--- src/rtl/move_drain_if.sv ---
// Handshake bundle between move_drain, the muxed square FIFOs and the search/eval consumer.
interface move_drain_if #(
  parameter int SEL_W = 6
);
  logic [SEL_W-1:0] src_sel;
  logic             src_empty;
  logic             src_rden;
  logic [151:0]     src_q;
  logic             mv_valid;
  logic             mv_ready;
  logic [18:0]      mv_data;

  modport master (
    output src_sel, src_rden, mv_valid, mv_data,
    input  src_empty, src_q, mv_ready
  );

  modport slave (
    input  src_sel, src_rden, mv_valid, mv_data,
    output src_empty, src_q, mv_ready
  );
endinterface

--- src/rtl/move_drain.sv ---
// Drains square FIFOs 0..NUM_SRC-1 in order, unpacking eight 19-bit slots per word into single moves.
// Define MOVE_DRAIN_CAPTURE_CNT_EN to add the capture_count output.
module move_drain #(
  parameter int NUM_SRC = 64,
  parameter int SEL_W   = 6,
  parameter int CNT_W   = 8
) (
  input  logic             clk,
  input  logic             reset,
  input  logic             start,
  move_drain_if.master     bus,
  output logic             busy,
  output logic             drain_done,
  output logic [CNT_W-1:0] move_count
`ifdef MOVE_DRAIN_CAPTURE_CNT_EN
  ,
  output logic [CNT_W-1:0] capture_count
`endif
);

  typedef enum logic [2:0] {
    ST_IDLE   = 3'd0,
    ST_SCAN   = 3'd1,
    ST_READ   = 3'd2,
    ST_WAIT   = 3'd3,
    ST_UNPACK = 3'd4,
    ST_FIN    = 3'd5
  } state_t;

  localparam logic [SEL_W-1:0] LAST_SEL = SEL_W'(NUM_SRC - 1);
  localparam logic [SEL_W-1:0] SEL_ONE  = {{(SEL_W-1){1'b0}}, 1'b1};

  state_t       state_r;
  logic [151:0] word_r;
  logic [2:0]   slot_r;
  logic [18:0]  cur_slot_s;
  logic [18:0]  nxt_slot_s;

  function automatic logic [18:0] slot_of(input logic [151:0] w, input logic [2:0] k);
    slot_of = w[19*k +: 19];
  endfunction

  function automatic logic [CNT_W-1:0] sat_inc(input logic [CNT_W-1:0] v);
    if (v == {CNT_W{1'b1}}) begin
      sat_inc = v;
    end else begin
      sat_inc = v + {{(CNT_W-1){1'b0}}, 1'b1};
    end
  endfunction

  // Current slot and the one after it, so the next move can be registered on the advance edge.
  always_comb begin
    cur_slot_s = slot_of(word_r, slot_r);
    nxt_slot_s = slot_of(word_r, slot_r - 3'd1);
  end

  // Drain sequencer with all outputs registered.
  always_ff @(posedge clk or posedge reset) begin
    if (reset) begin
      state_r       <= ST_IDLE;
      word_r        <= 152'd0;
      slot_r        <= 3'd7;
      bus.src_sel   <= '0;
      bus.src_rden  <= 1'b0;
      bus.mv_valid  <= 1'b0;
      bus.mv_data   <= 19'd0;
      busy          <= 1'b0;
      drain_done    <= 1'b0;
      move_count    <= '0;
`ifdef MOVE_DRAIN_CAPTURE_CNT_EN
      capture_count <= '0;
`endif
    end else begin
      drain_done <= 1'b0;
      case (state_r)
        ST_IDLE: begin
          if (start) begin
            state_r     <= ST_SCAN;
            bus.src_sel <= '0;
            move_count  <= '0;
            busy        <= 1'b1;
`ifdef MOVE_DRAIN_CAPTURE_CNT_EN
            capture_count <= '0;
`endif
          end
        end
        ST_SCAN: begin
          if (!bus.src_empty) begin
            state_r      <= ST_READ;
            bus.src_rden <= 1'b1;
          end else if (bus.src_sel == LAST_SEL) begin
            state_r    <= ST_FIN;
            drain_done <= 1'b1;
          end else begin
            bus.src_sel <= bus.src_sel + SEL_ONE;
          end
        end
        ST_READ: begin
          bus.src_rden <= 1'b0;
          state_r      <= ST_WAIT;
        end
        // q is valid now; present slot 7 immediately so UNPACK starts with it on the bus.
        ST_WAIT: begin
          word_r       <= bus.src_q;
          slot_r       <= 3'd7;
          state_r      <= ST_UNPACK;
          bus.mv_valid <= ~bus.src_q[151];
          if (!bus.src_q[151]) begin
            bus.mv_data <= bus.src_q[151:133];
          end
        end
        ST_UNPACK: begin
          if (!(bus.mv_valid && !bus.mv_ready)) begin
            if (bus.mv_valid) begin
              move_count <= sat_inc(move_count);
`ifdef MOVE_DRAIN_CAPTURE_CNT_EN
              if (cur_slot_s[12]) begin
                capture_count <= sat_inc(capture_count);
              end
`endif
            end
            // After slot 0 rescan the same source so it is drained until empty.
            if (slot_r == 3'd0) begin
              state_r      <= ST_SCAN;
              bus.mv_valid <= 1'b0;
            end else begin
              slot_r       <= slot_r - 3'd1;
              bus.mv_valid <= ~nxt_slot_s[18];
              if (!nxt_slot_s[18]) begin
                bus.mv_data <= nxt_slot_s;
              end
            end
          end
        end
        ST_FIN: begin
          busy    <= 1'b0;
          state_r <= ST_IDLE;
        end
        default: begin
          state_r      <= ST_IDLE;
          bus.src_rden <= 1'b0;
          bus.mv_valid <= 1'b0;
          busy         <= 1'b0;
        end
      endcase
    end
  end

endmodule

--- src/flat_wrapper.sv ---
// flat-port wrapper written by rule: the top's interface ports become plain ports
module move_drain_flat 
#(
  parameter int NUM_SRC = 64,
  parameter int SEL_W   = 6,
  parameter int CNT_W   = 8
)
  (clk, reset, start, busy, drain_done, move_count, bus_src_sel, bus_src_rden, bus_mv_valid, bus_mv_data, bus_src_empty, bus_src_q, bus_mv_ready);
  move_drain_if #(.SEL_W(SEL_W)) bus_i ();
  input  logic clk;
  input  logic reset;
  input  logic start;
  output logic busy;
  output logic drain_done;
  output logic [CNT_W-1:0] move_count;
  output wire logic [$bits(bus_i.src_sel)-1:0] bus_src_sel;
  output wire logic [$bits(bus_i.src_rden)-1:0] bus_src_rden;
  output wire logic [$bits(bus_i.mv_valid)-1:0] bus_mv_valid;
  output wire logic [$bits(bus_i.mv_data)-1:0] bus_mv_data;
  input wire logic [$bits(bus_i.src_empty)-1:0] bus_src_empty;
  input wire logic [$bits(bus_i.src_q)-1:0] bus_src_q;
  input wire logic [$bits(bus_i.mv_ready)-1:0] bus_mv_ready;
  assign bus_src_sel = bus_i.src_sel;
  assign bus_src_rden = bus_i.src_rden;
  assign bus_mv_valid = bus_i.mv_valid;
  assign bus_mv_data = bus_i.mv_data;
  assign bus_i.src_empty = bus_src_empty;
  assign bus_i.src_q = bus_src_q;
  assign bus_i.mv_ready = bus_mv_ready;
  move_drain #(.NUM_SRC(NUM_SRC), .SEL_W(SEL_W), .CNT_W(CNT_W)) u_core (.clk(clk), .reset(reset), .start(start), .bus(bus_i), .busy(busy), .drain_done(drain_done), .move_count(move_count));
endmodule
--- config.mk ---
export PLATFORM = asap7
export DESIGN_NAME = move_drain_flat
export DESIGN_NICKNAME = d
export VERILOG_FILES = /design/src/rtl/move_drain_if.sv /design/src/rtl/move_drain.sv /design/src/flat_wrapper.sv
export SDC_FILE = /design/constraint.sdc
export NUM_CORES = 1
export LEC_CHECK = 0
export ABC_AREA = 1
export ABC_CLOCK_PERIOD_IN_PS = 1460
export BUFFER_PORTS_ARGS = -buffer_cell BUFx2_ASAP7_75t_R
export CAP_MARGIN = 10
export CELL_PAD_IN_SITES_DETAIL_PLACEMENT = 1
export CELL_PAD_IN_SITES_GLOBAL_PLACEMENT = 2
export CORE_ASPECT_RATIO = 1.75
export CORE_MARGIN = 3
export CORE_UTILIZATION = 25
export CORNER = TC
export CTS_CLUSTER_SIZE = 25
export DETAILED_ROUTE_END_ITERATION = 12
export PLACE_DENSITY_LB_ADDON = 0.2
export SLEW_MARGIN = 10
export SYNTH_ARGS = -nofsm -noshare
export SYNTH_HDL_FRONTEND = slang
export SYNTH_SLANG_ARGS = --single-unit
--- constraint.sdc ---
# times in ps, capacitances in fF
create_clock -name clk -period 1460 [get_ports clk]
set_input_delay 73 -clock clk [delete_from_list [all_inputs] [get_ports clk]]
set_output_delay 73 -clock clk [all_outputs]
set_load 1 [all_outputs]
==> results.cfg, run 1 <==
[finish]
n_antenna_cell = 0
nNetsFinal = 1537
stdcell_area_um2 = 184
drive_gt1_frac = 0.223
fin_cells = 1631
area_growth_pct = 22.0
nFillCells = 3283
final_cell_mix = DFFASRHQNx1, TIEHIx1, BUFx2

[worst_hold_path]
min-delay-start = bus_src_q[35]
holdPathEnd = u_core.word_r[35]$_DFFE_PP0P_
hold_depth = 2
hold_class = input port to register

[yosys]
synth-xor-area-share = 0.00213
synth_compound_area_frac = 0.265
synth_top_area_share = 0.488
yosysTopAreaCell = DFFASRHQNx1
synth_top_cells_by_area = DFFASRHQNx1, NOR2x1, AO21x1, OAI21x1, BUFx2
synthCells = 1033
syn_area_per_cell_um2 = 0.146
synth_comb_area_leader = compound AO/OA/AOI/OAI gates
synthSimpleGateAreaFrac = 0.181
synth_cell_types = 32
synthAdderAreaFrac = 0
yosys_warnings = 1
ys_seq_area_frac = 0.488
synth_seq_cells = 194
synthesis.area_um2 = 151

[sta]
finClkSkew_ps = 8.40
final.setup.tns_ps = 0
slew_violations = 0
fmax_mhz = 1880
setup_viol = 0
period_minus_slack_ps = 531
slew_headroom = 0.153
fin_crit_sh = 0.363
hold_violations = 0
worst_pin_slew_ps = 271
rsz0062_at_grt = no

[worst_setup_path]
r2r_setup_slack_ps = 929
path_common_cell = NAND2x2
required_ps = 1516
r2r_start = u_core.slot_r[0]$_DFFE_PP1P_
arrival_ps = 587
path_delay_family = simple AND/OR/NAND/NOR gates
critPathMaxStageDelay_ps = 126
worstSetupStartpointType = register
path_max_fanout = 19
r2r-end = u_core.bus.mv_data[15]$_DFFE_PP0P_
crit_slowest_cell = DFFASRHQNx1
cp_cell_sequence = NAND2x2 > INVx3 > NAND2x2 > NAND2x2 > NAND2x2 > NAND3x2 > INVx2 > NAND2x2 > OAI21x1
critPathKind = register to register
ff2ff_path_depth = 9
critPathBufInv = 2
endpoint_kind = register

[pwr]
switching_share = 0.435
pwr_density_cell_nw_per_um2 = 4770
power.switching_w = 0.000382
irDropWorstVdd_v = 0.00162
combPwrFrac = 0.478
power_frac_seq = 0.340
p_leak_nw = 115
intPower_w = 0.000495
power_w = 0.000877
p_clk_frac = 0.182

[cts]
cts.clk_slew.worst_paths_ps = 18
cts_buffers = 17
post-cts-setup-buffers = 0
root_buffer = BUFx8
cts_tree = done
cts.sinks = 194
holdBufCountCts = 0
ctsResizeCount = 0
cts.path.max_buffers = 2
htree_levels = 4
clk_latency_ps = 85

[global_routing]
grt-ovfl-total = 0
grt_pass1_vias = 9965
grt_use_total = 0.0612
grt_max_degree = 113
grt_pass1_wl_mm = 6.86

[placed_design]
placed_cells = 1599
place_area_um2 = 176
dp.final_hpwl_mm = 3.80
portBuffers = 192
gp_congestion = 0.617

[routing]
ant_nets = 0
via_count = 10500
drt_wl_total_mm = 4.83
drc = 0
drt_iter0_markers = 200
vias_per_cell = 6.42
wl_per_cell_um = 2.96
first_pass_iters = 4

[die]
ios = 194
die_area_um2 = 945
initial_core_util = 0.253
rows = 119
design.core.area_um2 = 595
die_w_um = 24.6
dieHeight_um = 38.5

[flow_run]
drv_cap = 0

[outcome]
status = finished, final reports clean
-- worst max-delay path by stage --
stage	from	endpoint	slack, ps	cells past startpoint
6_report	u_core.slot_r[0]$_DFFE_PP1P_	u_core.bus.mv_data[15]$_DFFE_PP0P_	929	9
5_1_grt	u_core.slot_r[0]$_DFFE_PP1P_	u_core.bus.mv_data[15]$_DFFE_PP0P_	902	9
4_1_cts	u_core.slot_r[1]$_DFFE_PP1P_	u_core.bus.mv_data[15]$_DFFE_PP0P_	925	9
3_5_place_dp	u_core.slot_r[0]$_DFFE_PP1P_	u_core.bus.mv_data[15]$_DFFE_PP0P_	931	9
3_3_place_gp	u_core.slot_r[0]$_DFFE_PP1P_	u_core.bus.mv_data[15]$_DFFE_PP0P_	937	9
2_1_floorplan	reset	u_core.slot_r[0]$_DFFE_PP1P_	647	1
-- cells in the mapped netlist --
| cell | n |
|---|---|
| NAND3x1 | 3 |
| NAND3x2 | 1 |
| AND4x1 | 5 |
| NAND2x2 | 7 |
| NAND2x1 | 22 |
| NOR2x1 | 168 |
| OA22x2 | 1 |
| AOI22x1 | 15 |
| TIEHIx1 | 1 |
| NOR2x2 | 4 |
| INVx2 | 2 |
| OR4x1 | 2 |
| BUFx12f | 1 |
| OR2x2 | 1 |
| XNOR2x2 | 1 |
| OR3x1 | 15 |
| INVx1 | 89 |
| INVx3 | 2 |
| TIELOx1 | 1 |
| AOI21x1 | 30 |
| AND3x1 | 34 |
| AO21x1 | 167 |
| XOR2x2 | 1 |
| AND2x2 | 37 |
| DFFASRHQNx1 | 194 |
| OAI22x1 | 14 |
| BUFx3 | 7 |
| AO22x1 | 28 |
| BUFx2 | 59 |
| OA21x2 | 16 |
| OAI21x1 | 104 |
| BUFx6f | 1 |
-- registers in the layout, indices dropped and copies added, names as in the netlist --
register             flops
u_core.bus.src_sel       6
u_core.bus.src_rden      1
u_core.slot_r            3
u_core.bus.mv_valid      1
u_core.drain_done        1
u_core.busy              1
u_core.move_count        8
u_core.bus.mv_data      18
u_core.state_r           3
u_core.word_r          152
-- per-stage QoR --
stage	utilization	worst slack (ps)	hold WS, ps
final	0.309	929	7.49
after global routing	0.309	902	0.657
after CTS	0.309	925	0.0611
after detailed placement	0.296	931	57.2
after global placement	0.295	937	57.1
after floorplan	-	647	55.1
-- cells by family after synthesis --
| kind of cell | after synthesis |
|---|---|
| AO/OA/AOI/OAI | 375 |
| XOR/XNOR | 2 |
| buffers and inverters | 161 |
| flip-flops | 194 |
| other | 2 |
| AND/OR/NAND/NOR | 299 |
-- power by group through the flow --
stage	Clock, W	Combinational, W	Sequential [W]
final	0.000159	0.000419	0.000299
after global routing	0.000167	0.000446	0.000304
after CTS	0.000163	0.000427	0.000300
after detailed placement	0	0.000425	0.000303
after global placement	0	0.000424	0.000303
after floorplan	0	0.000363	0.000287
-- final cells by class --
cell class / instances / area (um^2) / area share
Timing Repair Buffer: 203 / 15.2 / 0.0826
Tie cell: 195 / 8.53 / 0.0464
Tap cell: 238 / 6.94 / 0.0378
Clock inverter: 13 / 2.26 / 0.0123
Sequential cell: 194 / 73.5 / 0.400
Inverter: 93 / 4.21 / 0.0229
Clock buffer: 19 / 5.58 / 0.0304
Multi-Input combinational cell: 676 / 67.6 / 0.368
-- layer usage --
layer	vias to the layer above	part of all wire	track usage	wire, um
M1	3945	-	-	-
M2	6000	0.37	0.119	1770
M3	395	0.47	0.119	2260
M4	123	0.098	0.0315	473
M5	0	0.068	0.0315	329
M6	0	0	0	0
M7	-	0	0	0
(Power assumes the default switching activity.)
==> inputs of run 2 (changes only) <==
Settings changed: ABC_CLOCK_PERIOD_IN_PS 1460 to 490.
Clock period 1460 ps to 490 ps, I/O delays scaled along.
==> results.cfg, run 2 (synthesis gave the netlist of run 1 again) <==
[finish]
nFillCells = 3730
largest-register = u_core.word_r
final_common_cell = BUFx2
drive_gt1_frac = 0.409
largest_reg_flops = 152
nNetsFinal = 1977
multiInputGateArea_um2 = 67.6
n_antenna_cell = 0
area_growth_pct = 43.0
fin_cells = 2070
regArea_um2 = 73.5
final_cell_mix = BUFx2, DFFASRHQNx1, TIEHIx1
largestRegisters = u_core.word_r: 152 flops, u_core.bus.mv_data: 18 flops, u_core.move_count: 8 flops

[routing]
first_pass_iters = 4
via_count = 12300
wl_per_cell_um = 2.49
drt_iter0_markers = 313
drt_wl_total_mm = 5.16
drc = 0
ant_nets = 0
vias_per_cell = 5.95

[placed_design]
dp.final_hpwl_mm = 3.82
gp_congestion = 0.580
portBuffers = 192
placed_cells = 1608

[pwr]
power_frac_seq = 0.311
irDropWorstVdd_v = 0.00458
p_clk_frac = 0.165
p_leak_nw = 147
pwr_density_cell_nw_per_um2 = 13100
switching_share = 0.418
intPower_w = 0.00165
power_w = 0.00283
power.switching_w = 0.00118
combPwrFrac = 0.524

[outcome]
status = finished, final reports clean

[sta]
fin_crit_sh = 0.810
final.setup.tns_ps = 0
worst_pin_slew_ps = 245
fmax_mhz = 2520
hold_violations = 0
setup_viol = 0
finClkSkew_ps = 8.31
slew_headroom = 0.236
period_minus_slack_ps = 397
rsz0062_at_grt = no
slew_violations = 0

[cts]
holdBufCountCts = 330
cts_buffers = 17
root_buffer = BUFx8
post-cts-setup-buffers = 0
cts.path.max_buffers = 2
ctsResizeCount = 0
cts_tree = done
cts.sinks = 194
htree_levels = 4
cts.clk_slew.worst_paths_ps = 15
clk_latency_ps = 84

[worst_setup_path]
worstSetupStartpointType = register
critPathLaunch = u_core.slot_r[1]$_DFFE_PP1P_
critPathBufInv = 3
crit_slowest_cell = DFFASRHQNx1
required_ps = 546
r2r_start = u_core.slot_r[1]$_DFFE_PP1P_
worst-path-stages = 9
cp_cell_sequence = BUFx3 > INVx1 > BUFx3 > NOR2x1 > OAI21x1 > AOI21x1 > OAI21x1 > NAND2x2 > OAI21x1
critPathMaxStageDelay_ps = 76
ff2ff_path_depth = 9
path_delay_family = buffers and inverters
endpoint_kind = register
r2r_setup_slack_ps = 93
path_max_fanout = 37
critPathKind = register to register
critical_path.endpoint = u_core.bus.mv_data[15]$_DFFE_PP0P_
path_common_cell = OAI21x1
r2r-end = u_core.bus.mv_data[15]$_DFFE_PP0P_
arrival_ps = 453

[die]
dieHeight_um = 38.5
rows = 119
die_w_um = 24.6
die_area_um2 = 945
initial_core_util = 0.253
design.core.area_um2 = 595
ios = 194

[global_routing]
grt_pass1_wl_mm = 7.46
grt_max_degree = 121
grt_use_total = 0.0650
grt-ovfl-total = 0
grt_pass1_vias = 12000

[worst_hold_path]
min-delay-start = bus_src_q[46]
hold_class = input port to register

[flow_run]
drv_cap = 0
==> run 2: changes by cell type in the layout (fill, tap and decap cells not counted) <==
| cell | delta |
|---|---|
| BUFx10 | +1 |
| BUFx2 | +431 |
| BUFx3 | +10 |
| BUFx6f | -2 |
| BUFx8 | +2 |
| CKINVDCx5p33 | -2 |
| INVx3 | +6 |
| INVx4 | -7 |
| INVx5 | +2 |
| INVx8 | -2 |
==> run 2: how the worst min path moves through the flow <==
stage                                          end  slack [ps]  cells past startpoint
global route         u_core.word_r[46]$_DFFE_PP0P_         0.2                      4
CTS                   u_core.word_r[4]$_DFFE_PP0P_         -41                      2
finish               u_core.word_r[46]$_DFFE_PP0P_           3                      4
detailed placement  u_core.word_r[112]$_DFFE_PP0P_          49                      2
global placement     u_core.word_r[36]$_DFFE_PP0P_          49                      2
floorplan              u_core.drain_done$_DFF_PP0_          28                      1
==> run 2: layer usage <==
layer,part of all wire,wire [um],GRT usage,vias to the layer above
M1,-,-,-,4824
M2,0.37,1900,0.125,6921
M3,0.48,2500,0.132,465
M4,0.090,463,0.0317,105
M5,0.058,298,0.0301,0
M6,0,0,0,0
M7,0,0,0,-
==> run 2: final cells by class <==
| class | count | share of cell area |
|---|---|---|
| clock buffer | 21 | 0.0275 |
| tap | 238 | 0.0322 |
| inverter | 93 | 0.0196 |
| sequential | 194 | 0.341 |
| timing repair buffer | 643 | 0.220 |
| clock inverter | 10 | 0.00623 |
| tie | 195 | 0.0396 |
| multi-input combinational | 676 | 0.314 |
==> run 2: worst register-to-register path, stage by stage, from the launching register on <==
cell         delay [ps]
DFFASRHQNx1          76
BUFx3                44
INVx1                19
BUFx3                45
NOR2x1               47
OAI21x1              21
AOI21x1              16
OAI21x1              22
NAND2x2              45
OAI21x1              36
==> run 2: power by group through the flow <==
| stage | registers, W | logic, W | clock network (W) |
|---|---|---|---|
| after floorplan | 0.000852 | 0.00108 | 0 |
| after global placement | 0.000889 | 0.00129 | 0 |
| after detailed placement | 0.000889 | 0.00129 | 0 |
| after CTS | 0.000881 | 0.00147 | 0.000476 |
| after global routing | 0.000892 | 0.00157 | 0.000492 |
| final | 0.000879 | 0.00148 | 0.000466 |
==> run 2: through the flow <==
stage          setup slack [ps]  hold slack [ps]   util  instance area [um^2]
2_1_floorplan              94.0             27.8      -                   159
3_3_place_gp                103             49.1  0.297                   177
3_5_place_dp                100             49.3  0.297                   177
4_1_cts                    94.5            -40.8  0.350                   208
5_1_grt                    74.2            0.168  0.362                   215
6_report                   93.2             3.45  0.362                   215
==> inputs of run 3 (changes only) <==
Settings changed: ABC_CLOCK_PERIOD_IN_PS 490 to 330.
Clock period 490 ps to 330 ps, I/O delays scaled along.
==> results.cfg, run 3 (synthesis gave the netlist of run 1 again) <==
[die]
initial_core_util = 0.253
dieHeight_um = 38.5
die_w_um = 24.6
design.core.area_um2 = 595
die_area_um2 = 945
ios = 194
rows = 119

[worst_setup_path]
r2r-end = u_core.bus.mv_data[2]$_DFFE_PP0P_
arrival_ps = 374
r2r_start = u_core.slot_r[1]$_DFFE_PP1P_
required_ps = 388
worstSetupStartpointType = register
endpoint_kind = register
ff2ff_path_depth = 8
critPathKind = register to register
path_max_fanout = 6
r2r_setup_slack_ps = 14

[placed_design]
gp_congestion = 0.558
dp.final_hpwl_mm = 3.81
portBuffers = 192
placed_cells = 1641
pre_cts_slack_ps = 15.9

[sta]
worst_pin_slew_ps = 193
slew_violations = 0
setup_viol = 0
final.setup.tns_ps = 0
finClkSkew_ps = 8.94
worst_slack_ps = 13.9
slew_headroom = 0.397
worst_hold_slack_ps = 2.47
rsz0062_at_grt = no
fin_crit_sh = 0.958
fmax_mhz = 3160
period_minus_slack_ps = 316
hold_violations = 0

[global_routing]
grt-ovfl-total = 0
grt_use_total = 0.0632
grt_pass1_wl_mm = 7.28
grt_max_degree = 61
grt_pass1_vias = 12000

[pwr]
switching_share = 0.408
irDropWorstVdd_v = 0.00588
p_leak_nw = 158
power.switching_w = 0.00176
p_clk_frac = 0.162
intPower_w = 0.00255
combPwrFrac = 0.539
pwr_density_cell_nw_per_um2 = 19300
power_frac_seq = 0.299

[routing]
ant_nets = 0
vias_per_cell = 5.87
wl_per_cell_um = 2.37
drt_wl_total_mm = 5.06
wl_m3_mm = 2.48
via_count = 12600
drt_iter0_markers = 192
m4WireLength_um = 448
drc = 0
first_pass_iters = 4
wl_m2_mm = 1.90

[cts]
cts_tree = done
cts.path.max_buffers = 2
cts.sinks = 194
htree_levels = 4
root_buffer = BUFx8
cts.clk_slew.worst_paths_ps = 17
ctsResizeCount = 0
clk_latency_ps = 84
cts_buffers = 17

[worst_hold_path]
holdPathEnd = u_core.word_r[8]$_DFFE_PP0P_
min-delay-start = bus_src_q[8]
hold_class = input port to register
hold_depth = 5

[finish]
fin_cells = 2140
drive_gt1_frac = 0.431
area_growth_pct = 47.7
n_antenna_cell = 0
nFillCells = 3726
multiInputGateArea_um2 = 67.6
largest-register = u_core.word_r
final_common_cell = BUFx2
post-route-util = 0.374
final_cell_mix = BUFx2, DFFASRHQNx1, TIEHIx1
regArea_um2 = 73.5
largest_reg_flops = 152
nNetsFinal = 2046
largestRegisters = u_core.word_r: 152 flops, u_core.bus.mv_data: 18 flops, u_core.move_count: 8 flops

[flow_run]
drv_cap = 0

[outcome]
status = finished, final reports clean
## run 3: routing by layer
metal | up-vias | part of all wire | GRT usage
M6 | 0 | 0 | 0
M3 | 421 | 0.49 | 0.128
M7 | - | 0 | 0
M5 | 0 | 0.047 | 0.0266
M2 | 7092 | 0.37 | 0.125
M1 | 4963 | - | -
M4 | 95 | 0.088 | 0.0295
## run 3: worst max path at each step
stage	startpoint	to	slack, ps	cells after the start
final	u_core.slot_r[1]$_DFFE_PP1P_	u_core.bus.mv_data[2]$_DFFE_PP0P_	14	8
after global routing	u_core.slot_r[0]$_DFFE_PP1P_	u_core.bus.mv_data[12]$_DFFE_PP0P_	5	10
after CTS	u_core.state_r[0]$_DFFE_PP0P_	u_core.word_r[64]$_DFFE_PP0P_	13	8
after detailed placement	u_core.slot_r[0]$_DFFE_PP1P_	u_core.bus.mv_data[2]$_DFFE_PP0P_	16	8
after global placement	u_core.state_r[0]$_DFFE_PP0P_	u_core.bus.mv_data[13]$_DFFE_PP0P_	18	8
after floorplan	u_core.state_r[1]$_DFFE_PP0P_	u_core.bus.mv_data[8]$_DFFE_PP0P_	2	8
## run 3: worst max-delay path, cell delays in order, from the launching register on
cell and delay, ps:
DFFASRHQNx1 83, NAND2x2 38, NOR2x2 27, NOR2x2 28, AND2x2 33, BUFx3 28
OA21x2 26, NOR2x1 13, OAI21x1 13
## run 3: area by class of cell
cell class              instances  share of cell area
clock inverters                12             0.00721
multi-input cells             676               0.304
repair buffers                712               0.244
clock buffers                  20              0.0258
tie cells                     195              0.0383
inverters                      93              0.0190
well taps                     238              0.0312
flip-flops and latches        194               0.331
## run 3: power groups by stage
stage | clock (W) | combinational, W | sequential, W
after floorplan | 0 | 0.00161 | 0.00126
after global placement | 0 | 0.00201 | 0.00131
after detailed placement | 0 | 0.00202 | 0.00131
after CTS | 0.000714 | 0.00229 | 0.00129
after global routing | 0.000734 | 0.00246 | 0.00131
final | 0.000697 | 0.00232 | 0.00129
## run 3: through the flow
step / power (W) / area, um^2
5_1_grt: 0.00450 / 222
2_1_floorplan: 0.00287 / 159
6_report: 0.00430 / 222
4_1_cts: 0.00430 / 213
3_3_place_gp: 0.00331 / 181
3_5_place_dp: 0.00332 / 181
## run 3: repair_timing
action / CTS / global route
endpoints found under the hold margin: 229 / 99
setup buffers: 0 / 2
endpoints found under the setup margin: 0 / 47
hold buffers: 336 / 129
